[src/rtl/key_led_ctrl.sv]
// Multi-channel key-to-LED controller: per-channel key sync, debounce and press pulse,
// plus a per-channel LED mode (follow / toggle / toggle-blink) with a shared blink timer.
module key_led_ctrl #(
  parameter int unsigned CH_NUM       = 2,
  parameter int unsigned DB_CYCLES    = 1_000_000,
  parameter int unsigned BLINK_CYCLES = 12_500_000
) (
  input  logic                  sys_clk,
  input  logic                  sys_rst_n,
  input  logic [CH_NUM-1:0]     key,
  input  logic [2*CH_NUM-1:0]   mode,
  output logic [CH_NUM-1:0]     key_press,
  output logic [CH_NUM-1:0]     led
);

  localparam int unsigned DbW = $clog2(DB_CYCLES);
  localparam int unsigned BlW = $clog2(BLINK_CYCLES);
  localparam logic [DbW-1:0] DbMax = DbW'(DB_CYCLES - 1);
  localparam logic [BlW-1:0] BlMax = BlW'(BLINK_CYCLES - 1);

  logic [CH_NUM-1:0] r_sync1, r_sync2;
  logic [CH_NUM-1:0] r_stable, r_stable_d1;
  logic [CH_NUM-1:0] r_press, r_tgl, r_led;
  logic [DbW-1:0]    r_db_cnt [CH_NUM];
  logic [BlW-1:0]    r_bl_cnt;
  logic              r_phase;

  logic [CH_NUM-1:0] w_stable_d, w_fall, w_tgl_d, w_led_d;
  logic [DbW-1:0]    w_db_cnt_d [CH_NUM];
  logic [1:0]        w_mode_ch  [CH_NUM];
  logic              w_bl_wrap;

  // Debounce: a differing level must be seen DB_CYCLES samples in a row; any match restarts.
  always_comb begin
    for (int i = 0; i < CH_NUM; i++) begin
      w_db_cnt_d[i] = '0;
      w_stable_d[i] = r_stable[i];
      if (r_sync2[i] != r_stable[i]) begin
        if (r_db_cnt[i] == DbMax) begin
          w_stable_d[i] = r_sync2[i];
        end else begin
          w_db_cnt_d[i] = r_db_cnt[i] + DbW'(1);
        end
      end
    end
  end

  assign w_bl_wrap = (r_bl_cnt == BlMax);

  // tgl flips on the same edge the press pulse rises, so led follows one cycle after the pulse.
  always_comb begin
    w_fall  = r_stable_d1 & ~r_stable;
    w_tgl_d = r_tgl;
    w_led_d = '0;
    for (int i = 0; i < CH_NUM; i++) begin
      w_mode_ch[i] = mode[2*i +: 2];
      if (w_fall[i] && (w_mode_ch[i] == 2'd1 || w_mode_ch[i] == 2'd2)) begin
        w_tgl_d[i] = ~r_tgl[i];
      end
      unique case (w_mode_ch[i])
        2'd0:    w_led_d[i] = ~r_stable[i];
        2'd1:    w_led_d[i] = r_tgl[i];
        2'd2:    w_led_d[i] = r_tgl[i] & r_phase;
        default: w_led_d[i] = 1'b0;
      endcase
    end
  end

  always_ff @(posedge sys_clk or negedge sys_rst_n) begin
    if (!sys_rst_n) begin
      r_sync1     <= '1;
      r_sync2     <= '1;
      r_stable    <= '1;
      r_stable_d1 <= '1;
      r_press     <= '0;
      r_tgl       <= '0;
      r_led       <= '0;
      r_bl_cnt    <= '0;
      r_phase     <= 1'b0;
      for (int i = 0; i < CH_NUM; i++) begin
        r_db_cnt[i] <= '0;
      end
    end else begin
      r_sync1     <= key;
      r_sync2     <= r_sync1;
      r_stable    <= w_stable_d;
      r_stable_d1 <= r_stable;
      r_press     <= w_fall;
      r_tgl       <= w_tgl_d;
      r_led       <= w_led_d;
      r_bl_cnt    <= w_bl_wrap ? '0 : r_bl_cnt + BlW'(1);
      r_phase     <= w_bl_wrap ? ~r_phase : r_phase;
      for (int i = 0; i < CH_NUM; i++) begin
        r_db_cnt[i] <= w_db_cnt_d[i];
      end
    end
  end

  assign key_press = r_press;
  assign led       = r_led;

endmodule

[config.mk]
export PLATFORM = ihp-sg13g2
export DESIGN_NAME = key_led_ctrl
export DESIGN_NICKNAME = d
export VERILOG_FILES = /design/src/rtl/key_led_ctrl.sv
export SDC_FILE = /design/constraint.sdc
export NUM_CORES = 1
export LEC_CHECK = 0
export BUFFER_PORTS_ARGS = -buffer_cell sg13g2_buf_2
export CAP_MARGIN = 10
export CORE_ASPECT_RATIO = 0.7
export CORE_MARGIN = 18
export CORE_UTILIZATION = 55
export CTS_BUF_LIST = sg13g2_buf_16
export DETAILED_ROUTE_END_ITERATION = 6
export PLACE_DENSITY_LB_ADDON = 0.15
export SLEW_MARGIN = 10
export SYNTH_ARGS = -nofsm -noshare
export SYNTH_HDL_FRONTEND = slang
export SYNTH_SLANG_ARGS = --single-unit
[constraint.sdc]
create_clock -name sys_clk -period 1.5 [get_ports sys_clk]
set_input_delay 0.375 -clock sys_clk [delete_from_list [all_inputs] [get_ports sys_clk]]
set_output_delay 0.375 -clock sys_clk [all_outputs]
set_load 0.02 [all_outputs]
==> key figures, run 1 <==
Synthesis
  • Combinational family with the most area after synthesis: simple AND/OR/NAND/NOR gates
  • Primary FF master, synth: dfrbpq_1
  • Post-synthesis cell type count: 25
  • Compound-Gate Fraction of Synth Area: 0.0200
  • Area contributors post-synth: dfrbpq_1, xnor2_1, xor2_1, nor2_1, nand3_1
  • Synthesis Warnings: 1
  • Cells after Synth: 331
  • Most instantiated cells after synthesis: dfrbpq_1, nor2_1, xnor2_1
  • Post-synth top area cell: dfrbpq_1
  • Syn_area_per_cell: 19.5 um^2
  • Xor/xnor cell area share of the yosys netlist: 0.135
  • Simple-Gate Fraction of Synth Area: 0.217
  • Sequential fraction of the synthesis area: 0.601
  • Count leader, synth: dfrbpq_1
  • #FFs+latches synth: 79
  • Yosys top cell area share: 0.601
  • Cell Area, Synth: 6440 um^2
  • Post-synthesis mux area share: 0.00563
  • Mapped Nets: 339

Global route
  • First-pass GRT wire length: 14600 um
  • Vias in the first global route: 2534
  • Initial antenna violation count: 0
  • Metal3 Usage GRT: 0.109
  • Grt ovf: 0
  • GRT Util Overall: 0.0611
  • Metal4 Resource Use GR: 0
  • Largest net degree at the start of global routing: 17
  • Grt Metal2 use: 0.138
  • GR peak layer: Metal2

STA
  • Final worst slack: 0.123 ns
  • Fin crit share: 0.918
  • Setup violations, final: 0
  • Final min period: 1.38 ns
  • Fin. max-slew vios: 0
  • Setup TNS Final: 0 ns
  • Hold slack: 0.191 ns
  • Max transition margin: 0.855
  • Worst slew pin tran: 0.363 ns
  • RSZ-0062 raised after global routing: no
  • Worst clock skew: 0.00758 ns
  • Max-fanout violation count: 1
  • F_max: 0.726 GHz
  • Final Hold Viols: 0

Worst hold path
  • WHS Path Cells: 0
  • Worst hold path class: reg -> reg

Final layout
  • Area grow syn2layout: 16.2%
  • Post-Layout Cell Count: 379
  • Antenna Diode Count: 0
  • Share of cells above drive strength 1: 0.0950
  • Area of the multi-input gates: 2440 um^2
  • Final core occ: 0.667
  • FF+latch area: 3870 um^2
  • Final Cell Area: 7490 um^2
  • Fillers: 497
  • Final #Nets: 388

Power
  • Clk pwr share: 0.436
  • Logic pwr share: 0.014
  • Psw: 0.707 mW
  • Power per cell area: 698 nW/um^2
  • Leakage: 287 nW
  • Peak VDD IR: 8.56 mV
  • Sequential Power Share: 0.549
  • Cell internal power dissipation: 4.52 mW
  • Sw Ratio: 0.135
  • Total power: 5.23 mW

Die
  • Top Ports: 12
  • Overall die width: 165 um
  • Area of the core: 11200 um^2
  • Vert. Die Dim: 127 um
  • DIE AREA: 20900 um^2
  • Tap cells: 0
  • Initial Utilization: 0.574
  • Site Rows: 23

Routing
  • Drt total wl: 8440 um
  • 1st-pass router iterations: 4
  • Detailed router's first-iteration violation count: 93
  • Via count: 2352
  • Wirelength per Cell: 22.3 um
  • Drc violations: 0
  • Vias/cell: 6.21
  • Final antenna-violating net count: 0

Place
  • Area after DPL: 6700 um^2
  • Dpl ws: 0.141 ns
  • I/O Buffers: 11
  • GP Congestion: 0.445
  • Cells after DPL: 361
  • DP HPWL: 6080 um

Clock network
  • Root buffer cell: buf_16
  • CTS buffer count: 17
  • Clock sink count: 79
  • H-tree depth: 4
  • CTS tree: done
  • Clock buffer depth: 2
  • Hold_buf cts: 0
  • Worst-path clk slew: 0.02 ns
  • Insertion delay to the later sink of the worst-skew pair: 0.21 ns

Worst setup path
  • WP data arrival: 1.46 ns
  • Setup CP Type: reg -> reg
  • Setup crit start kind: flip-flop
  • Critical Path RT: 1.59 ns
  • Reg2reg path depth: 6
  • Critical Path End Type: flip-flop
  • Crit-path max FO: 7

Run status
  • Status: finished, violations left
  • Failing checks: fanout limit

Run
  • Maxcap violations: 0
## per-layer routing
metal	wire [um]	vias to the layer above
Metal5	0	-
Metal4	71	0
Metal3	4180	14
Metal2	4190	1058
Metal1	-	1280
## repair_timing
item	CTS	global route
gates resized for setup	0	1
endpoints found under the setup margin	0	1
setup buffers	0	0
## registers in the layout, indices dropped and copies added, names as in the netlist
| signal | flops |
|---|---|
| key_press | 2 |
| r_stable | 2 |
| r_db_cnt | 40 |
| led | 2 |
| r_phase | 1 |
| r_sync1 | 2 |
| r_tgl | 2 |
| r_stable_d1 | 2 |
| r_bl_cnt | 24 |
| r_sync2 | 2 |
## worst paths after layout
check                                           start                endpoint  slack (ns)
worst min register to register   r_sync1[1]$_DFF_PN1_    r_sync2[1]$_DFF_PN1_        0.19
max in group asynchronous                   sys_rst_n  r_db_cnt[24]$_DFF_PN0_        0.63
worst max-delay path            r_db_cnt[1]$_DFF_PN0_  r_db_cnt[14]$_DFF_PN0_        0.12
worst min-delay path             r_sync1[1]$_DFF_PN1_    r_sync2[1]$_DFF_PN1_        0.19
worst max register to register  r_db_cnt[1]$_DFF_PN0_  r_db_cnt[14]$_DFF_PN0_        0.12
min in group asynchronous                   sys_rst_n   r_db_cnt[4]$_DFF_PN0_        0.44
## critical path, stage by stage, from the launching register on
cell and delay (ns):
dfrbpq_1 0.22, nand4_1 0.20, nor4_2 0.36, buf_1 0.18, nand3_1 0.12, xnor2_1 0.12, nor2_1 0.05
## cell type report
| class | instances | area share |
|---|---|---|
| Clock buffer | 17 | 0.103 |
| Clock inverter | 1 | 0.000727 |
| Inverter | 19 | 0.0138 |
| Multi-Input combinational cell | 228 | 0.326 |
| Sequential cell | 79 | 0.517 |
| Timing Repair Buffer | 35 | 0.0395 |
## placed cells by master, fill, tap and decap left out, types with 2 or more instances in the layout
master,netlist,layout
nand2b_1,3,3
buf_16,0,17
and4_1,8,8
a21o_1,2,2
and2_1,2,2
buf_1,4,20
xnor2_1,31,31
nor2_1,52,52
a22oi_1,2,2
inv_1,19,20
nor2b_1,6,6
o21ai_1,8,8
mux2_1,2,2
dfrbpq_1,79,79
nor3_1,3,3
nor4_1,11,10
buf_2,1,14
xor2_1,29,29
nor4_2,2,3
nand4_1,17,17
nand3_1,28,28
nand2_1,18,18
## kinds of logic (layout without fill, tap and decap cells)
family | Yosys count | count (layout)
buffers and inverters | 24 | 72
xor gates and xnor gates | 60 | 60
DFF | 79 | 79
AOI/OAI and AO/OA | 13 | 13
and+or+nand+nor | 153 | 153
muxes | 2 | 2
## power by group through the flow
| stage | sequential (mW) | combinational (mW) | clock [mW] |
|---|---|---|---|
| global placement | 2.89 | 0.0743 | 0 |
| finish | 2.87 | 0.0741 | 2.28 |
| global route | 2.87 | 0.0831 | 2.38 |
| floorplan | 2.89 | 0.0241 | 0 |
| CTS | 2.87 | 0.0754 | 2.31 |
| detailed placement | 2.89 | 0.0749 | 0 |
No activity file was read; power rests on OpenSTA's default activity.
==> run 2, diff against run 1 <==
Settings changed: CELL_PAD_IN_SITES_DETAIL_PLACEMENT from default to 1, CELL_PAD_IN_SITES_GLOBAL_PLACEMENT from default to 1, CORE_UTILIZATION 55 to 50, RECOVER_POWER from default to 100.
==> key figures, run 2 (same netlist as run 1, synthesis figures left out) <==
Clock network
  • Clock sink count: 79 (unchanged)
  • CTS tree: done (unchanged)
  • H-tree depth: 4 (unchanged)
  • Insertion delay to the later sink of the worst-skew pair: 0.21 ns (about the same)
  • Clock buffer depth: 2 (unchanged)
  • Worst-path clk slew: 0.02 ns (about the same)
  • CTS buffer count: 17 (unchanged)
  • Root buffer cell: buf_16 (unchanged)

Final layout
  • Max reg flops: 40 (unchanged)
  • Final #Nets: 391 (was 388)
  • Antenna Diode Count: 0 (unchanged)
  • Commonest non-fill, non-tap cell in the layout: dfrbpq_1 (unchanged)
  • Final core occ: 0.608 (was 0.667)
  • Top reg by flops: r_db_cnt (unchanged)
  • Share of cells above drive strength 1: 0.0628 (was 0.0950)
  • Top flop regs: r_db_cnt (40), r_bl_cnt (24) (unchanged)
  • Most frequent cells in the layout: dfrbpq_1, nor2_1, buf_1 (was dfrbpq_1, nor2_1, xnor2_1)
  • Area grow syn2layout: 15.9% (was 16.2%)
  • Final Cell Area: 7460 um^2 (was 7490 um^2)

Global route
  • Vias in the first global route: 2726 (was 2534)
  • First-pass GRT wire length: 16200 um (was 14600 um)
  • GRT Util Overall: 0.0634 (was 0.0611)
  • Largest net degree at the start of global routing: 17 (unchanged)
  • Initial antenna violation count: 0 (unchanged)
  • Grt ovf: 0 (unchanged)

STA
  • F_max: 0.725 GHz (was 0.726 GHz)
  • Max transition margin: 0.862 (was 0.855)
  • Final min period: 1.38 ns (about the same)
  • RSZ-0062 raised after global routing: no (unchanged)
  • Fin crit share: 0.919 (was 0.918)
  • Max-fanout violation count: 1 (unchanged)
  • Worst slew pin tran: 0.347 ns (was 0.363 ns)
  • Worst clock skew: 0.00503 ns (was 0.00758 ns)
  • Setup violations, final: 0 (unchanged)
  • Fin. max-slew vios: 0 (unchanged)
  • Setup TNS Final: 0 ns (unchanged)
  • Final Hold Viols: 0 (unchanged)
  • Final worst slack: 0.121 ns (was 0.123 ns)

Worst setup path
  • Critical Path RT: 1.59 ns (about the same)
  • Buf/Inv on CP: 2 (was 1)
  • Slowest cell on the critical path: dfrbpq_1 (was nor4_2)
  • Setup crit start kind: flip-flop (unchanged)
  • Highest cell delay on the worst timing path: 0.24 ns (was 0.36 ns)
  • Critical Path Stages: 7 (was 6)
  • Critical path's top delay family: simple AND/OR/NAND/NOR gates (unchanged)
  • Crit path from: r_db_cnt[0]$_DFF_PN0_ (was r_db_cnt[1]$_DFF_PN0_)
  • Reg2reg start: r_db_cnt[0]$_DFF_PN0_ (was r_db_cnt[1]$_DFF_PN0_)
  • WP data arrival: 1.47 ns (was 1.46 ns)
  • Reg2reg path depth: 7 (was 6)
  • Crit-path max FO: 8 (was 7)
  • Critical Path End Type: flip-flop (unchanged)
  • Setup CP Type: reg -> reg (unchanged)
  • Cell breakdown of the critical path: nand4_1 -> buf_1 -> nor4_2 -> buf_1 -> nand4_1 -> xor2_1 -> nor2_1 (was nand4_1 -> nor4_2 -> buf_1 -> nand3_1 -> xnor2_1 -> nor2_1)

Routing
  • Wire length on Metal4: 41 um (was 71 um)
  • Final antenna-violating net count: 0 (unchanged)
  • Vias/cell: 6.42 (was 6.21)
  • Wirelength per Cell: 25.8 um (was 22.3 um)
  • Detailed router's first-iteration violation count: 67 (was 93)
  • Drc violations: 0 (unchanged)
  • 1st-pass router iterations: 4 (unchanged)
  • Metal3 wire len: 4820 um (was 4180 um)
  • Post-route Metal2 wirelength: 4980 um (was 4190 um)
  • Via count: 2451 (was 2352)
  • Max layer used: Metal4 (unchanged)
  • Drt total wl: 9840 um (was 8440 um)

Place
  • GP Congestion: 0.445 (about the same)
  • DP HPWL: 6990 um (was 6080 um)
  • Area after DPL: 6690 um^2 (was 6700 um^2)
  • I/O Buffers: 11 (unchanged)
  • Dpl ws: 0.129 ns (was 0.141 ns)

Power
  • Sequential Power Share: 0.548 (was 0.549)
  • Power per cell area: 702 nW/um^2 (was 698 nW/um^2)
  • Clk pwr share: 0.438 (was 0.436)
  • Sw Ratio: 0.138 (was 0.135)
  • Psw: 0.726 mW (was 0.707 mW)
  • Cell internal power dissipation: 4.52 mW (about the same)
  • Peak VDD IR: 8.27 mV (was 8.56 mV)
  • Leakage: 307 nW (was 287 nW)
  • Total power: 5.24 mW (was 5.23 mW)
  • Logic pwr share: 0.014 (about the same)

Die
  • DIE AREA: 22500 um^2 (was 20900 um^2)
  • Vert. Die Dim: 131 um (was 127 um)
  • Site Rows: 24 (was 23)
  • Overall die width: 172 um (was 165 um)
  • Tap cells: 0 (unchanged)
  • Initial Utilization: 0.525 (was 0.574)
  • Top Ports: 12 (unchanged)
  • Area of the core: 12300 um^2 (was 11200 um^2)

Worst hold path
  • Hold Crit Start: r_sync1[0]$_DFF_PN1_ (was r_sync1[1]$_DFF_PN1_)
  • Worst hold path class: reg -> reg (unchanged)
  • WHS Path Cells: 0 (unchanged)

Run status
  • Failing checks: fanout limit (unchanged)
  • Status: finished, violations left (unchanged)

Run
  • Maxcap violations: 0 (unchanged)
==> run 2: changes by cell type in the layout (fill, tap and decap cells not counted), sizes merged <==
| cell | previous run | this run |
|---|---|---|
| buf | 52 | 55 |
==> run 2: cell type report <==
class / instances / area (um^2)
sequential: 79 / 3870
multi-input combinational: 228 / 2430
clock buffer: 17 / 771
inverter: 19 / 103
timing repair buffer: 38 / 283
clock inverter: 1 / 5.44
fill: 753 / 4820
==> run 2: power groups by stage <==
stage,logic [mW],clock network (mW),registers (mW)
final,0.0716,2.30,2.87
after global routing,0.0810,2.41,2.87
after CTS,0.0756,2.33,2.87
after detailed placement,0.0747,0,2.89
after global placement,0.0728,0,2.89
after floorplan,0.0241,0,2.89
==> run 2: metrics by stage <==
stage,hold slack (ns),instances
floorplan,0.184,331
global placement,0.185,361
detailed placement,0.185,361
CTS,0.191,379
global route,0.190,382
finish,0.190,382
==> run 2: path summary, 6_finish.rpt <==
check / to / slack, ns
setup / recovery: r_db_cnt[15]$_DFF_PN0_ / 0.12
hold / removal: r_sync2[0]$_DFF_PN1_ / 0.19
setup reg to reg: r_db_cnt[15]$_DFF_PN0_ / 0.12
hold reg to reg: r_sync2[0]$_DFF_PN1_ / 0.19
max in group asynchronous: r_db_cnt[20]$_DFF_PN0_ / 0.49
min in group asynchronous: r_db_cnt[27]$_DFF_PN0_ / 0.49
==> run 2: routing by layer <==
layer   vias up  GRT usage
Metal4        0          0
Metal5        -          0
Metal1     1286          -
Metal3       10      0.115
Metal2     1155      0.140
==> run 2: timing repair <==
| item | in CTS | in global routing |
|---|---|---|
| setup buffers | 0 | 3 |
| resized for setup | 0 | 0 |
| setup endpoints to repair | 0 | 3 |
| hold buffers | 0 | 0 |
==> run 3, diff against run 2 <==
Settings changed: ABC_AREA from default to 1, CORE_UTILIZATION 50 to 49.
==> key figures, run 3 <==
Synthesis
  • #FFs+latches synth: 79 (unchanged)
  • Area contributors post-synth: dfrbpq_1, nor3_1, nor2_1, inv_1, nand2_1 (was dfrbpq_1, xnor2_1, xor2_1, nor2_1, nand3_1)
  • Synthesis Warnings: 1 (unchanged)
  • Compound-Gate Fraction of Synth Area: 0.0199 (was 0.0200)
  • Cell Area, Synth: 6380 um^2 (was 6440 um^2)
  • Combinational family with the most area after synthesis: simple AND/OR/NAND/NOR gates (unchanged)
  • Sequential fraction of the synthesis area: 0.606 (was 0.601)
  • Post-synthesis cell type count: 24 (was 25)
  • Count leader, synth: dfrbpq_1 (unchanged)
  • Yosys top cell area share: 0.606 (was 0.601)
  • Syn_area_per_cell: 17.0 um^2 (was 19.5 um^2)
  • Post-synth top area cell: dfrbpq_1 (unchanged)
  • Cells after Synth: 375 (was 331)
  • Primary FF master, synth: dfrbpq_1 (unchanged)
  • Simple-Gate Fraction of Synth Area: 0.279 (was 0.217)
  • Post-synthesis mux area share: 0.00284 (was 0.00563)
  • Mapped Nets: 383 (was 339)
  • Xor/xnor cell area share of the yosys netlist: 0.0364 (was 0.135)
  • Most instantiated cells after synthesis: dfrbpq_1, inv_1, nor2_1 (was dfrbpq_1, nor2_1, xnor2_1)

Final layout
  • Area grow syn2layout: 34.2% (was 15.9%)
  • Top flop regs: r_db_cnt (40), r_bl_cnt (24) (unchanged)
  • Share of cells above drive strength 1: 0.231 (was 0.0628)
  • Final core occ: 0.667 (was 0.608)
  • Most frequent cells in the layout: buf_1, dfrbpq_1, inv_1 (was dfrbpq_1, nor2_1, buf_1)
  • Final Cell Area: 8570 um^2 (was 7460 um^2)
  • Max reg flops: 40 (unchanged)
  • Final #Nets: 533 (was 391)
  • Top reg by flops: r_db_cnt (unchanged)
  • Antenna Diode Count: 0 (unchanged)
  • Commonest non-fill, non-tap cell in the layout: buf_1 (was dfrbpq_1)

Die
  • Overall die width: 172 um (about the same)
  • DIE AREA: 22700 um^2 (was 22500 um^2)
  • Area of the core: 12800 um^2 (was 12300 um^2)
  • Tap cells: 0 (unchanged)
  • Top Ports: 12 (unchanged)
  • Vert. Die Dim: 132 um (was 131 um)
  • Site Rows: 25 (was 24)
  • Initial Utilization: 0.497 (was 0.525)

Worst setup path
  • Highest cell delay on the worst timing path: 0.19 ns (was 0.24 ns)
  • Slowest cell on the critical path: dfrbpq_2 (was dfrbpq_1)
  • Cell breakdown of the critical path: nand2_2 -> nor2b_2 -> nand2_2 -> nor2b_2 -> nand2_2 -> nor3_2 -> nand2_2 -> nor2b_2 -> nand2_2 -> nor3_2 -> and2_2 -> nand2_2 -> nor2_2 -> nand4_1 -> nand2_1 -> a21oi_1 (was nand4_1 -> buf_1 -> nor4_2 -> buf_1 -> nand4_1 -> xor2_1 -> nor2_1)
  • WP data arrival: 1.95 ns (was 1.47 ns)
  • Most used cell, CP: nand2_2
  • Critical Path End Type: flip-flop (unchanged)
  • Setup crit start kind: flip-flop (unchanged)
  • Crit-path max FO: 4 (was 8)
  • Setup CP Type: reg -> reg (unchanged)
  • Critical Path RT: 1.58 ns (was 1.59 ns)
  • Flop-to-flop setup slack: -0.36 ns (was 0.12 ns)

Clock network
  • Worst-path clk slew: 0.02 ns (about the same)
  • H-tree depth: 4 (unchanged)
  • Root buffer cell: buf_16 (unchanged)
  • Clock buffer depth: 2 (unchanged)
  • CTS buffer count: 17 (unchanged)
  • Hold_buf cts: 0 (unchanged)
  • Insertion delay to the later sink of the worst-skew pair: 0.22 ns (was 0.21 ns)
  • Clock sink count: 79 (unchanged)
  • CTS tree: done (unchanged)

STA
  • Max transition margin: 0.882 (was 0.862)
  • Final min period: 1.86 ns (was 1.38 ns)
  • Final worst slack: -0.363 ns (was 0.121 ns)
  • Final Hold Viols: 0 (unchanged)
  • Fin. max-slew vios: 0 (unchanged)
  • Worst slew pin tran: 0.296 ns (was 0.347 ns)
  • Setup TNS Final: -4.42 ns (was 0 ns)
  • Max-fanout violation count: 1 (unchanged)
  • Worst clock skew: 0.00767 ns (was 0.00503 ns)
  • Fin crit share: 1.24 (was 0.919)
  • F_max: 0.537 GHz (was 0.725 GHz)
  • RSZ-0062 raised after global routing: yes (was no)
  • Setup violations, final: 22 (was 0)

Routing
  • Final antenna-violating net count: 0 (unchanged)
  • 1st-pass router iterations: 4 (unchanged)
  • Drt total wl: 16000 um (was 9840 um)
  • Via count: 3279 (was 2451)
  • Detailed router's first-iteration violation count: 230 (was 67)
  • Vias/cell: 6.12 (was 6.42)
  • Wirelength per Cell: 29.9 um (was 25.8 um)
  • Drc violations: 0 (unchanged)

Global route
  • First-pass GRT wire length: 24700 um (was 16200 um)
  • Grt ovf: 0 (unchanged)
  • Largest net degree at the start of global routing: 17 (unchanged)
  • Initial antenna violation count: 0 (unchanged)
  • GRT Util Overall: 0.0963 (was 0.0634)
  • Vias in the first global route: 3563 (was 2726)

Place
  • DP HPWL: 7860 um (was 6990 um)
  • GP Congestion: 0.447 (was 0.445)
  • Dpl ws: -0.192 ns (was 0.129 ns)
  • I/O Buffers: 11 (unchanged)
  • Area after DPL: 7010 um^2 (was 6690 um^2)

Power
  • Power per cell area: 628 nW/um^2 (was 702 nW/um^2)
  • Total power: 5.38 mW (was 5.24 mW)
  • Peak VDD IR: 9.92 mV (was 8.27 mV)
  • Leakage: 269 nW (was 307 nW)

Run
  • Maxcap violations: 0 (unchanged)

Run status
  • Status: finished, violations left (unchanged)
  • Failing checks: fanout limit, setup timing (was fanout limit)

Worst hold path
  • Worst hold path class: reg -> reg (unchanged)
## run 3: cell count changes after synthesis, sizes merged, moves of 3 or more
cell	change
nand2	+19
nor2	+6
nand4	-3
nor4	-5
and4	-8
inv	+44
nand3	-22
nor3	+48
a21oi	+5
xor2	-24
nor2b	+7
buf	-3
xnor2	-20
## run 3: worst paths after layout
check / from / endpoint / depth (start not counted)
worst min-delay path: r_sync1[1]$_DFF_PN1_ / r_sync2[1]$_DFF_PN1_ / 0
worst max register to register: r_db_cnt[21]$_DFF_PN0_ / r_db_cnt[39]$_DFF_PN0_ / 16
max in group asynchronous: sys_rst_n / r_db_cnt[39]$_DFF_PN0_ / 3
worst max-delay path: r_db_cnt[21]$_DFF_PN0_ / r_db_cnt[39]$_DFF_PN0_ / 16
worst min register to register: r_sync1[1]$_DFF_PN1_ / r_sync2[1]$_DFF_PN1_ / 0
min in group asynchronous: sys_rst_n / r_db_cnt[8]$_DFF_PN0_ / 1
## run 3: worst max-delay path, delay by kind of cell, from the launching register on
family | cells | cell delay [ns]
AO/OA/AOI/OAI | 1 | 0.07
flip-flops | 1 | 0.19
AND/OR/NAND/NOR | 15 | 1.46
## run 3: final cells by class
type / instances / area, um^2
clock inverters: 13 / 70.8
inverters: 63 / 374
flip-flops and latches: 79 / 3880
clock buffers: 17 / 771
multi-input cells: 231 / 2410
repair buffers: 133 / 1070
fillers: 788 / 4270
## run 3: kinds of logic (layout without fill, tap and decap cells)
group	count (synthesis)	count (layout)
XOR/XNOR	16	16
buffers and inverters	65	226
AND/OR/NAND/NOR	200	200
flip-flops	79	79
multiplexers	1	1
AO/OA/AOI/OAI	14	14
## run 3: routing by layer
layer / routed length (um) / vias to the layer above / GRT usage
Metal1: - / 1583 / -
Metal2: 9470 / 1608 / 0.268
Metal3: 5760 / 88 / 0.125
Metal4: 792 / 0 / 0.00746
Metal5: 0 / - / 0
## run 3: repair_timing
| action | in CTS | in global routing |
|---|---|---|
| gates resized for setup | 28 | 54 |
| setup buffers | 91 | 30 |
| setup endpoints to repair | 17 | 42 |
| pin swaps | 23 | 19 |
## run 3: where the power goes
| part | internal, mW | total, mW | switching, mW |
|---|---|---|---|
| Sequential | 2.86 | 2.87 | 0.00641 |
| Combinational | 0.0269 | 0.0929 | 0.0659 |
| Clock | 1.66 | 2.42 | 0.762 |
## run 3: metrics by stage
stage / hold slack [ns] / instances
floorplan: 0.184 / 375
global placement: 0.188 / 447
detailed placement: 0.189 / 447
CTS: 0.196 / 565
global route: 0.199 / 536
finish: 0.195 / 536
